--- config.mk ---
export PLATFORM = ihp-sg13g2
export DESIGN_NAME = mem_bus_arbiter
export DESIGN_NICKNAME = d
export VERILOG_FILES = /design/src/rtl/mem_bus_arbiter.sv
export SDC_FILE = /design/constraint.sdc
export NUM_CORES = 1
export LEC_CHECK = 0
export ABC_CLOCK_PERIOD_IN_PS = 3260
export BUFFER_PORTS_ARGS = -buffer_cell sg13g2_buf_4
export CAP_MARGIN = 10
export CELL_PAD_IN_SITES_DETAIL_PLACEMENT = 1
export CELL_PAD_IN_SITES_GLOBAL_PLACEMENT = 1
export CORE_UTILIZATION = 46
export CTS_BUF_LIST = sg13g2_buf_8
export DETAILED_ROUTE_END_ITERATION = 7
export GPL_ROUTABILITY_DRIVEN = 0
export PLACE_DENSITY_LB_ADDON = 0.3
export SYNTH_ARGS = -nofsm -noshare
export SYNTH_HDL_FRONTEND = slang
export SYNTH_SLANG_ARGS = --single-unit
--- constraint.sdc ---
create_clock -name clk -period 3.26 [get_ports clk]
set_input_delay 0.652 -clock clk [delete_from_list [all_inputs] [get_ports clk]]
set_output_delay 0.652 -clock clk [all_outputs]
set_load 0.02 [all_outputs]
--- src/rtl/mem_bus_arbiter.sv ---
// Two-master arbiter for the data RAM and the switch/LED I/O page.
// Every access runs IDLE -> ACCESS -> RESP. Simultaneous requests are
// resolved round-robin. Address bit 8 selects RAM (0) or I/O (1).
module mem_bus_arbiter #(
  parameter int                    data_width = 16,
  parameter int                    addr_width = 9,
  parameter logic [addr_width-1:0] LED_ADDR   = 9'h100,
  parameter logic [addr_width-1:0] SW_ADDR    = 9'h140
) (
  input  logic                  clk,
  input  logic                  reset,
  input  logic [1:0]            m0_cmd,
  input  logic [addr_width-1:0] m0_addr,
  input  logic [data_width-1:0] m0_wdata,
  output logic [data_width-1:0] m0_rdata,
  output logic                  m0_ack,
  input  logic [1:0]            m1_cmd,
  input  logic [addr_width-1:0] m1_addr,
  input  logic [data_width-1:0] m1_wdata,
  output logic [data_width-1:0] m1_rdata,
  output logic                  m1_ack,
  output logic [addr_width-2:0] ram_addr,
  output logic                  ram_write,
  output logic [data_width-1:0] ram_din,
  input  logic [data_width-1:0] ram_dout,
  input  logic [7:0]            sw,
  output logic [7:0]            ledr,
  output logic [1:0]            grant,
  output logic                  busy
);

  typedef enum logic [1:0] {
    IDLE   = 2'd0,
    ACCESS = 2'd1,
    RESP   = 2'd2
  } state_t;

  localparam logic [1:0] CMD_WRITE = 2'b01;
  localparam logic [1:0] CMD_READ  = 2'b11;

  state_t                  state;
  state_t                  state_next;

  logic                    req0;
  logic                    req1;
  logic                    winner;
  logic [1:0]              sel_cmd;
  logic [addr_width-1:0]   sel_addr;
  logic [data_width-1:0]   sel_wdata;

  logic                    owner;       // 0 = m0, 1 = m1
  logic                    last_owner;
  logic [1:0]              cmd_q;
  logic [addr_width-1:0]   addr_q;
  logic [data_width-1:0]   wdata_q;
  logic [data_width-1:0]   io_rdata;
  logic [data_width-1:0]   rdata0_q;
  logic [data_width-1:0]   rdata1_q;

  logic                    is_write;
  logic                    is_read;
  logic                    is_ram;
  logic                    resp_fire;
  logic [data_width-1:0]   resp_data;

  // Both request encodings (01 write, 11 read) have bit 0 set.
  assign req0 = m0_cmd[0];
  assign req1 = m1_cmd[0];

  assign is_write = (cmd_q == CMD_WRITE);
  assign is_read  = (cmd_q == CMD_READ);
  assign is_ram   = ~addr_q[addr_width-1];

  // Reset masks the strobes in the cycle it is asserted so an abandoned
  // transaction never acks and never writes the RAM.
  assign resp_fire = (state == RESP) && !reset;
  assign resp_data = is_ram ? ram_dout : io_rdata;

  // Round-robin winner selection and mux of the winning master's request.
  always_comb begin
    // NOTE: every variable gets a default before any branch so no latch is inferred.
    winner = 1'b0;
    if (req0 && req1) winner = ~last_owner;
    else if (req1)    winner = 1'b1;
    sel_cmd   = winner ? m1_cmd   : m0_cmd;
    sel_addr  = winner ? m1_addr  : m0_addr;
    sel_wdata = winner ? m1_wdata : m0_wdata;
  end

  // Next-state logic for the fixed three-cycle transaction.
  always_comb begin
    state_next = state;
    case (state)
      IDLE:    if (req0 || req1) state_next = ACCESS;
      ACCESS:  state_next = RESP;
      RESP:    state_next = IDLE;
      default: state_next = IDLE;
    endcase
  end

  // State register.
  always_ff @(posedge clk) begin
    // NOTE: sequential state uses non-blocking assignments so every register samples pre-edge values.
    if (reset) state <= IDLE;
    else       state <= state_next;
  end

  // Latch the winning request and present RAM address/data on entry to ACCESS.
  always_ff @(posedge clk) begin
    if (reset) begin
      owner      <= 1'b0;
      last_owner <= 1'b1;
      cmd_q      <= '0;
      addr_q     <= '0;
      wdata_q    <= '0;
      ram_addr   <= '0;
      ram_din    <= '0;
    end else if (state == IDLE && (req0 || req1)) begin
      owner      <= winner;
      last_owner <= winner;
      cmd_q      <= sel_cmd;
      addr_q     <= sel_addr;
      wdata_q    <= sel_wdata;
      if (!sel_addr[addr_width-1]) begin
        ram_addr <= sel_addr[addr_width-2:0];
        ram_din  <= sel_wdata;
      end
    end
  end

  // I/O page: LED write and switch capture happen at the end of ACCESS.
  always_ff @(posedge clk) begin
    if (reset) begin
      ledr     <= '0;
      io_rdata <= '0;
    end else if (state == ACCESS) begin
      if (is_write && addr_q == LED_ADDR) ledr <= wdata_q[7:0];
      io_rdata <= (is_read && addr_q == SW_ADDR) ? {{(data_width-8){1'b0}}, sw} : '0;
    end
  end

  // Per-master read data holding registers, loaded as the read completes.
  always_ff @(posedge clk) begin
    if (reset) begin
      rdata0_q <= '0;
      rdata1_q <= '0;
    end else if (state == RESP && is_read) begin
      if (owner) rdata1_q <= resp_data;
      else       rdata0_q <= resp_data;
    end
  end

  // Outputs: during the ack cycle the owner sees the fresh read data directly,
  // since the synchronous RAM only delivers it in RESP.
  always_comb begin
    m0_ack    = resp_fire && !owner;
    m1_ack    = resp_fire &&  owner;
    m0_rdata  = (resp_fire && !owner && is_read) ? resp_data : rdata0_q;
    m1_rdata  = (resp_fire &&  owner && is_read) ? resp_data : rdata1_q;
    busy      = (state != IDLE);
    grant     = 2'b00;
    if (state != IDLE && !reset) grant = owner ? 2'b10 : 2'b01;
    ram_write = (state == ACCESS) && !reset && is_ram && is_write;
  end

endmodule
**Word level (Yosys, flattened, before mapping)**

Cells that the tools add are included.

- Output and inout bits: 70
- Register bits: 103
- Input port bits: 80
- Logic and storage cells: 59

- Reductions and logical operators: 23
- Eq/ne operators: 7
- Mux-type cells: 13
- Bitwise logic cells: 4

Operators by type and width:

| kind | count |
|---|---|
| 16-bit 2-to-1 mux | 4 |
| 9-bit == test (second input constant) | 2 |
| 1-bit logical AND | 14 |
| 9-bit 2-to-1 mux | 1 |
| 2-bit 2-to-1 mux | 4 |
| 8-bit 2-to-1 mux | 1 |
| 2-bit AND reduction | 4 |
| 2-bit by 1-bit == test with 1-bit output (second input constant) | 2 |
| 2-bit == test (second input constant) | 2 |
| 1-bit inverter | 4 |
| 2-bit case mux with 2 select lines | 1 |
| 1-bit zero test | 2 |
| 2-bit zero test | 1 |
| 1-bit 2-to-1 mux | 2 |
| 2-bit inequality test (second input constant) | 1 |
| 2-bit nonzero test | 1 |
| 1-bit logical OR | 1 |

**Longest topological paths before layout**

Gate-level depths: netlist of the first run.

- Word-level depth: 5
- Gate-level depth with buffers: 7
- Mapped depth without buffers: 5

**Worst setup path before layout of the first run**

OpenSTA, ideal clock, no wires.

- Path kind: input port to output port
- Start: input reset
- End: output m1_rdata[13]
- Stages: 7
- Path buffers: 3
- Required time: 2.608 ns
- Data arrival time: 1.350 ns
- Slack: 1.258 ns
- Cell sequence: buf_1 > inv_2 > nand4_1 > buf_1 > buf_2 > nor2_1 > a21o_1

- Cells in the longest elaborated chain, start to end: 5

Ends and longest elaborated chain:

| item | RTL line | RTL |
|---|---|---|
| from (decl) | 11 | `input logic reset,` |
| 1-bit zero test | 76 | `assign resp_fire = (state == RESP) && !reset;` |
| 1-bit logical AND | 76 |  |
| 1-bit logical AND (2 in series) | 159 | `m1_rdata = (resp_fire && owner && is_read) ? resp_data : rdata1_q;` |
| 16-bit 2-to-1 mux | 159 |  |
| to (decl) | 20 | `output logic [data_width-1:0] m1_rdata,` |

Every way passes these cells.

**Final worst setup path of the first run**

- Start: input reset
- End: output m0_rdata[6]

- Cells in the longest elaborated chain, start to end: 5

Ends and longest elaborated chain:

| item | RTL line | RTL |
|---|---|---|
| 1-bit zero test | 76 |  |
| 1-bit logical AND | 76 |  |
| 1-bit logical AND (2 in series) | 158 | `m0_rdata = (resp_fire && !owner && is_read) ? resp_data : rdata0_q;` |
| 16-bit 2-to-1 mux | 158 |  |
| to (decl) | 15 | `output logic [data_width-1:0] m0_rdata,` |

Every way passes these cells.

==> metrics, run 1 <==
outcome=finished with violations; failing checks=max-fanout violations; Final Max Slew Viols=0; CTS tree=done; starting density of the core=47.7%; core area=around 19000 um2; CP Max Fanout=8; site row count=36; wirelength, routed=between 20000 and 25000 um; vias in the first global route=5200; Clock Path Buffers=2; Cell Chain, Critical Path=buf_4, inv_2, nand4_1, buf_1, buf_1, nor2b_1, a21o_1, buf_4; cells taking the most area after synthesis=dfrbpq_1 (51%), a21o_1 (6.8%), nand3_1 (5.5%), o21ai_1 (5.1%), a21oi_1 (4.4%); cell taking the most area after synthesis=dfrbpq_1; total gr overflow=0; die area=between 30000 and 40000 um2; Routed WL per cell=28.1 um; Finished Cell Area=12300 um2; Top delay family on crit path=buffers and inverters; Synth Warn #=1; global-route wire length before repair=35600 um; Crit path arrival time=1.78 ns; Mapped Cells=538; Die Y=~180 um; ANT cells=0; minimum clock period=2.43 ns; Peak VDD IR=4620 uV; DR iter-0 viols=around 190; area share of the largest cell type after synthesis=51.2%; CTS buffer count=17; crit end category=output port; LEAKAGE=418 nW; crit path buf inv count=5; DP Wirelength=19000 um; Fillers=1267; final hold viol count=0; max-cap viol count=0; max_slew headroom=81.8%; DR DRC count=0; DR pass1 iterations=4; Mean Syn Cell Area=16.9 um2; required time worst endpoint=2.61 ns; Hold Crit Depth=2; initial antenna violation count=0; H-tree depth=4; Yosys reg bits=95; IO buf count=149; Post-CTS Resized=0; Critical Path Source Type=input port; sequential area share after synthesis=approximately half; clk root buf=buf_8; Vias=4639; Max Freq=411 MHz; TAP cells=0; Power Dens Cells=220 nW/um2; slowest stage delay, CP=0.26 ns; period utilisation layout=between 70% and 80%; total power=2.70 mW; Final #Nets=roughly 900; count of final setup violators=0; placed cell areas=11900 um2; Crit-path slowest cell=nand4_1; critical path depth=8; Slew @ Worst Pin=0.457 ns; Clock Pin Slew Worst Setup and Hold Paths=0.03 ns; number of distinct library cells after synthesis=35; RSZ-0062 raised after global routing=no; Post-Synthesis Cell Area=9090 um2; Sink Count=95; r2r worst-path depth=7; I/O pin total=150; # hold bufs at CTS=0; total negative setup slack=0 ns; Layout area overhead=35.2%; GRT Overall Usage=between 10% and 20%; Clock Latency Late Sink=0.23 ns; max-fanout violation count=1; share of post-route cells with drive strength above 1=between 20 and 25%; vias per cell=5.76; final antenna-violating net count=0; Hold WC Path Type=register to register; WS Path Type=input port to output port; largest net degree at the start of global routing=17; Post-CTS Setup Bufs=0; Die Span X=176 um; Layout Skew=0.00340 ns
per-stage QoR:
step	setup slack, ns	hold slack [ns]	std cells	util, %
6_report	0.827	0.299	806	64.4
5_1_grt	0.690	0.313	806	64.4
3_5_place_dp	0.864	0.290	788	62.3
4_1_cts	0.814	0.299	806	64.4
2_1_floorplan	1.26	0.273	632	-
3_3_place_gp	0.986	0.285	788	62.3
where the power goes:
group | total [mW] | internal, mW | switching [mW]
logic | 0.363 | 0.167 | 0.196
registers | 1.69 | 1.66 | 0.0290
clock network | 0.657 | 0.380 | 0.276
area by class of cell:
cell class / count / area (um2) / area share [%]
flip-flops and latches: 95 / 4650 / 37.9
multi-input cells: 378 / 3880 / 31.6
repair buffers: 203 / 2560 / 20.8
tie cells: 95 / 689 / 5.61
clock buffers: 17 / 401 / 3.26
inverters: 17 / 102 / 0.827
clock inverters: 1 / 5.44 / 0.0443
synth_stat cells (all sizes together):
cell,n
dfrbpq,95
nand3,55
o21ai,51
a21o,49
buf,47
a21oi,46
nand2,30
nor3,27
nor2,24
and4,22
nand2b,19
inv,17
and3,15
nor2b,10
mux2,8
a221oi,4
and2,4
nand3b,4
nor4,4
nand4,2
or2,2
or4,2
tiehi,1
registers in the layout (all words and copies together), names as in the netlist, 2 cells and up:
name,count
cmd_q,2
ram_din,16
io_rdata,8
wdata_q,8
state,2
addr_q,9
rdata0_q,16
ledr,8
rdata1_q,16
ram_addr,8
cells in the final DEF, fill, tap and decap left out, drive strengths merged, types with 24 or more instances in the layout:
| cell type | n |
|---|---|
| buf | 220 |
| dfrbpq | 95 |
| tiehi | 95 |
| nand3 | 55 |
| o21ai | 51 |
| a21o | 49 |
| a21oi | 46 |
| nand2 | 30 |
| nor3 | 27 |
| nor2 | 24 |
path summary, 6_finish.rpt:
check / start / endpoint / slack, ns
max reg2reg: last_owner / ram_din[5] / 1.47
max: reset / m0_rdata[6] / 0.83
min reg2reg: ram_addr[4] / ram_addr[4] / 0.30
min: ram_addr[4] / ram_addr[4] / 0.30
routing by layer:
| layer | up-vias | global-route usage (%) | wire, um |
|---|---|---|---|
| Metal5 | - | 0 | 5 |
| Metal3 | 65 | 15.8 | 10100 |
| Metal1 | 2436 | - | - |
| Metal4 | 2 | 0.103 | 382 |
| Metal2 | 2136 | 25.6 | 12100 |
cell families after synthesis:
group	after synthesis	synth area share, %
other	1	0.0799
and+or+nand+nor	220	23.8
AOI/OAI and AO/OA	150	17.3
DFF	95	51.2
buffers and inverters	64	6.03
muxes	8	1.60
worst register-to-register path, stage delays in order (launching register included):
cell and delay (ns):
dfrbpq_1 0.22, nand2_1 0.20, a221oi_1 0.44, buf_1 0.25
buf_1 0.15, buf_1 0.18, a21oi_1 0.12, nor3_1 0.11
Note: power is estimated with default switching activity, not from simulation.
==> inputs of run 2 (changes only) <==
- ABC_CLOCK_PERIOD_IN_PS: 3260 -> 1950
- CORE_UTILIZATION: 46 -> 39
- clock period: 3.26 -> 1.95 ns (I/O delays scaled with it)
==> metrics, run 2 (synthesis results as in run 1) <==
Clock Path Buffers=2 (unchanged); Critical Path Start=state[0]; Sw Share=18.7% (+0.21 points); routed length on Metal4=191 um (-50%); starting density of the core=39.5% (-8.1 points); core area=23000 um2 (+21%); DP Wirelength=18900 um (-0.64%); failing checks=max-fanout violations; TAP cells=0 (unchanged); Hold WC Path Type=register to register; most common cell after layout, fill and taps aside=buf_4; Top delay family on crit path=simple AND/OR/NAND/NOR gates; max-cap viol count=0 (unchanged); DP Worst Slack=0.0873 ns (-0.777 ns); ANT cells=0 (unchanged); CP Max Fanout=8 (unchanged); minimum hold slack=0.296 ns (-0.00271 ns); Clock Latency Late Sink=0.24 ns (about the same); Final #Nets=898 (+1.2%); final hold viol count=0 (unchanged); share of post-route cells with drive strength above 1=22.8% (+0.31 points); crit end category=output port; crit path buf inv count=3 (-2); period utilisation layout=89.8%; max_slew headroom=83.9% (+2.2 points); Vias=4588 (-1.1%); DR iter-0 viols=188 (+0.53%); Power Dens Cells=366 nW/um2 (+66%); initial antenna violation count=0 (unchanged); GRT Overall Usage=8.83% (-1.3 points); hold_sp=ram_addr[3]; total negative setup slack=0 ns (unchanged); wirelength, routed=22500 um (-0.44%); Max Freq=between 500 and 600 MHz; Peak VDD IR=5710 uV (+24%); Clock Power Share=24.6% (+0.3 points); CTS tree=done; site row count=40 (+11%); Fillers=1561 (+23%); Critical Path Source Type=register; Slew @ Worst Pin=0.403 ns (-0.0543 ns); LEAKAGE=664 nW (+59%); count of final setup violators=0 (unchanged); Layout Skew=0.00387 ns (+0.000469 ns); Switching Power=0.849 mW (+70%); DR DRC count=0 (unchanged); most frequent cells in the layout=buf_4 (151), dfrbpq_1 (95), tiehi (95); global-route wire length before repair=35600 um (-0.12%); I/O pin total=150 (unchanged); vias per cell=5.62 (-2.4%); Gate power share=13.4% (about the same); Reg power frac=62.0% (-0.3 points); Die Y=188 um (+6.9%); Die Span X=188 um (+6.9%); vias in the first global route=5263 (+1.2%); internal power=3.69 mW (+67%); Routed WL per cell=27.6 um (-1.8%); final antenna-violating net count=0 (unchanged); clk root buf=buf_8; H-tree depth=4 (unchanged); Cell Chain, Critical Path=nand2b_2, nor4_2, buf_2, buf_1, o21ai_1, buf_4; required time worst endpoint=1.56 ns (-1.05 ns); largest registers=ram_din: 16 flops, rdata0_q: 16 flops, rdata1_q: 16 flops; Final Max Slew Viols=0 (unchanged); Metal3 WL=10700 um (+5.9%); WS Path Type=register to output port; DR pass1 iterations=4 (unchanged); minimum clock period=1.75 ns; Layout area overhead=36.3%; die area=35200 um2 (+14%); WL Metal2=11600 um (-4.2%); setup ws final=0.199 ns (-0.628 ns); Sequential Area=4650 um2 (unchanged); Crit-path slowest cell=nor4_2; CTS buffer count=17 (unchanged); Crit path arrival time=1.36 ns (-0.42 ns); area of the multi-input gates=3880 um2 (unchanged); RSZ-0062 raised after global routing=no; slowest stage delay, CP=0.26 ns (about the same); total gr overflow=0 (unchanged); outcome=finished with violations; Sink Count=95 (unchanged); IO buf count=149 (unchanged); max-fanout violation count=1 (unchanged); largest net degree at the start of global routing=17 (unchanged); RR Startpoint=last_owner; Clock Pin Slew Worst Setup and Hold Paths=0.03 ns (about the same)
==> run 2: area by class of cell <==
class / instances / area share [%]
timing repair buffer: 214 / 21.4
sequential: 95 / 37.6
clock buffer: 17 / 3.24
clock inverter: 1 / 0.0439
multi-input combinational: 378 / 31.3
tie: 95 / 5.57
inverter: 17 / 0.820
==> run 2: metrics by stage <==
step           total power [mW]  std cells  instance area [um2]  util (%)
2_1_floorplan              3.19        632                 9770         -
3_3_place_gp               3.43        795                11900      51.9
3_5_place_dp               3.45        795                11900      51.9
4_1_cts                    4.57        815                12400      53.7
5_1_grt                    4.71        817                12400      53.8
6_report                   4.54        817                12400      53.8
==> run 2: layer usage <==
layer,track usage (%),part of all wire [%],vias to the layer above
Metal3,14.7,48,30
Metal4,0,0.85,0
Metal2,21.3,51,2102
Metal5,0,0,-
Metal1,-,-,2456
==> run 2: power groups by stage <==
stage	sequential, mW	combinational, mW	clock [mW]
after floorplan	2.85	0.335	0
after detailed placement	2.84	0.608	0
after global routing	2.82	0.672	1.22
after CTS	2.82	0.610	1.14
after global placement	2.84	0.589	0
final	2.81	0.609	1.11
==> run 2: worst paths after layout <==
kind / slack, ns / cells past startpoint / end
max: 0.20 / 6 / m1_rdata[7]
min reg2reg: 0.30 / 2 / ram_addr[3]
max reg2reg: 0.61 / 6 / ram_addr[2]
min: 0.30 / 2 / ram_addr[3]
==> run 2: worst register-to-register path, stage by stage, from the launching register on <==
cell	delay (ns)
dfrbpq_1	0.20
nand2_1	0.22
a221oi_1	0.21
buf_1	0.20
buf_1	0.17
and4_1	0.18
nor3_1	0.04
==> run 2: what timing repair did <==
action	in CTS	in global routing
setup endpoints to repair	15	9
resized for setup	0	1
hold buffers	0	0
setup buffers	2	2
pin swaps	1	1
==> inputs of run 3 (changes only) <==
- CELL_PAD_IN_SITES_DETAIL_PLACEMENT: 1 -> default
- CELL_PAD_IN_SITES_GLOBAL_PLACEMENT: 1 -> default
- CORE_UTILIZATION: 39 -> 49
==> metrics, run 3 (synthesis results as in run 1) <==
H-tree depth=4 (unchanged); Routed WL per cell=24.7 um (-11%); CTS buffer count=17 (unchanged); Clock Path Buffers=2 (unchanged); required time worst endpoint=1.56 ns (about the same); crit end category=output port; clk root buf=buf_8; Final Max Slew Viols=0 (unchanged); GRT Overall Usage=9.39% (+0.56 points); share of post-route cells with drive strength above 1=23.3% (+0.55 points); die area=29300 um2 (-17%); DR iter-0 viols=206 (+9.6%); I/O pin total=150 (unchanged); Crit-path slowest cell=nand4_1; final antenna-violating net count=0 (unchanged); Critical Path Source Type=register; core area=18000 um2 (-22%); wirelength, routed=20100 um (-11%); largest net degree at the start of global routing=17 (unchanged); minimum clock period=1.77 ns (+0.0152 ns); Fillers=860 (-45%); Max Freq=566 MHz (-0.86%); IO buf count=149 (unchanged); ANT cells=0 (unchanged); Layout area overhead=36.2%; RSZ-0062 raised after global routing=no; area of the multi-input gates=3880 um2 (unchanged); Crit path arrival time=1.38 ns (+0.02 ns); max-fanout violation count=1 (unchanged); Hold WC Path Type=register to register; Clock Pin Slew Worst Setup and Hold Paths=0.03 ns (about the same); slowest stage delay, CP=0.28 ns (+0.02 ns); Power Dens Cells=365 nW/um2 (-0.34%); Sequential Area=4650 um2 (unchanged); count of final setup violators=0 (unchanged); DP Wirelength=16700 um (-12%); Cell Chain, Critical Path=nor2b_1, nand4_1, buf_1, nor2_1, a21o_1, buf_4; most common cell after layout, fill and taps aside=buf_4; CP Max Fanout=6 (-2); routed length on Metal4=225 um (+18%); Metal3 WL=9830 um (-8.5%); period utilisation layout=90.6% (+0.78 points); DR DRC count=0 (unchanged); DR pass1 iterations=4 (unchanged); Die Span X=171 um (-8.8%); total power=4.52 mW (-0.44%); Final #Nets=896 (-0.22%); vias in the first global route=4927 (-6.4%); Die Y=171 um (-8.8%); failing checks=max-fanout violations; WL Metal2=10000 um (-13%); starting density of the core=50.6% (+11 points); Peak VDD IR=5580 uV (-2.3%); max_slew headroom=82.5% (-1.5 points); initial antenna violation count=0 (unchanged); global-route wire length before repair=31300 um (-12%); outcome=finished with violations; most frequent cells in the layout=buf_4 (150), dfrbpq_1 (95), tiehi (95); TAP cells=0 (unchanged); vias per cell=5.60 (-0.37%); site row count=35 (-13%); final hold viol count=0 (unchanged); Vias=4560 (-0.61%); Top delay family on crit path=simple AND/OR/NAND/NOR gates; total gr overflow=0 (unchanged); WS Path Type=register to output port; Sink Count=95 (unchanged); total negative setup slack=0 ns (unchanged); Slew @ Worst Pin=0.439 ns (+0.0365 ns); LEAKAGE=437 nW (-34%); Clock Latency Late Sink=0.23 ns (about the same); CTS tree=done; max-cap viol count=0 (unchanged); largest registers=ram_din: 16 flops, rdata0_q: 16 flops, rdata1_q: 16 flops; Layout Skew=0.00439 ns (+0.000517 ns); minimum hold slack=0.293 ns (-0.00347 ns); crit path buf inv count=2 (-1)
[run 3: layout make-up]
cell class / instances / share of cell area [%]
sequential: 95 / 37.6
clock buffer: 17 / 3.24
tie: 95 / 5.57
timing repair buffer: 212 / 21.4
multi-input combinational: 378 / 31.3
clock inverter: 1 / 0.0440
inverter: 17 / 0.821
[run 3: worst paths after layout]
path | endpoint | slack (ns) | depth (start not counted) | from
worst max-delay path | m1_rdata[11] | 0.18 | 6 | state[1]
worst min-delay path | ram_addr[6] | 0.29 | 2 | ram_addr[6]
worst max register to register | ram_addr[4] | 0.48 | 7 | state[1]
worst min register to register | ram_addr[6] | 0.29 | 2 | ram_addr[6]
[run 3: routing by layer]
layer,up-vias,track usage (%),part of all wire [%]
Metal5,-,0,0
Metal4,0,0,1.1
Metal3,58,16.0,49
Metal2,2056,22.1,50
Metal1,2446,-,-
[run 3: metrics by stage]
step	setup WS (ns)	cells	utilization (%)	cell area, um2
detailed placement	0.165	794	66.4	11900
global placement	0.247	794	66.4	11900
global route	0.0338	815	68.9	12400
CTS	0.0414	812	68.7	12300
floorplan	0.472	632	-	9770
finish	0.183	815	68.9	12400
[run 3: what timing repair did]
action                     CTS  global route
gates resized for setup      0             0
setup endpoints to repair    0            15
setup buffers                0             3
hold buffers                 0             0
[run 3: worst reg2reg max path, delay by kind of cell (launching register included)]
| kind | cells | stage delay [ns] |
|---|---|---|
| AO/OA/AOI/OAI | 2 | 0.37 |
| buffers and inverters | 3 | 0.48 |
| flip-flops | 1 | 0.21 |
| AND/OR/NAND/NOR | 2 | 0.28 |
[run 3: power breakdown]
group,total [mW],internal (mW),switching [mW]
logic,0.603,0.284,0.319
clock network,1.10,0.636,0.466
registers,2.81,2.77,0.0433
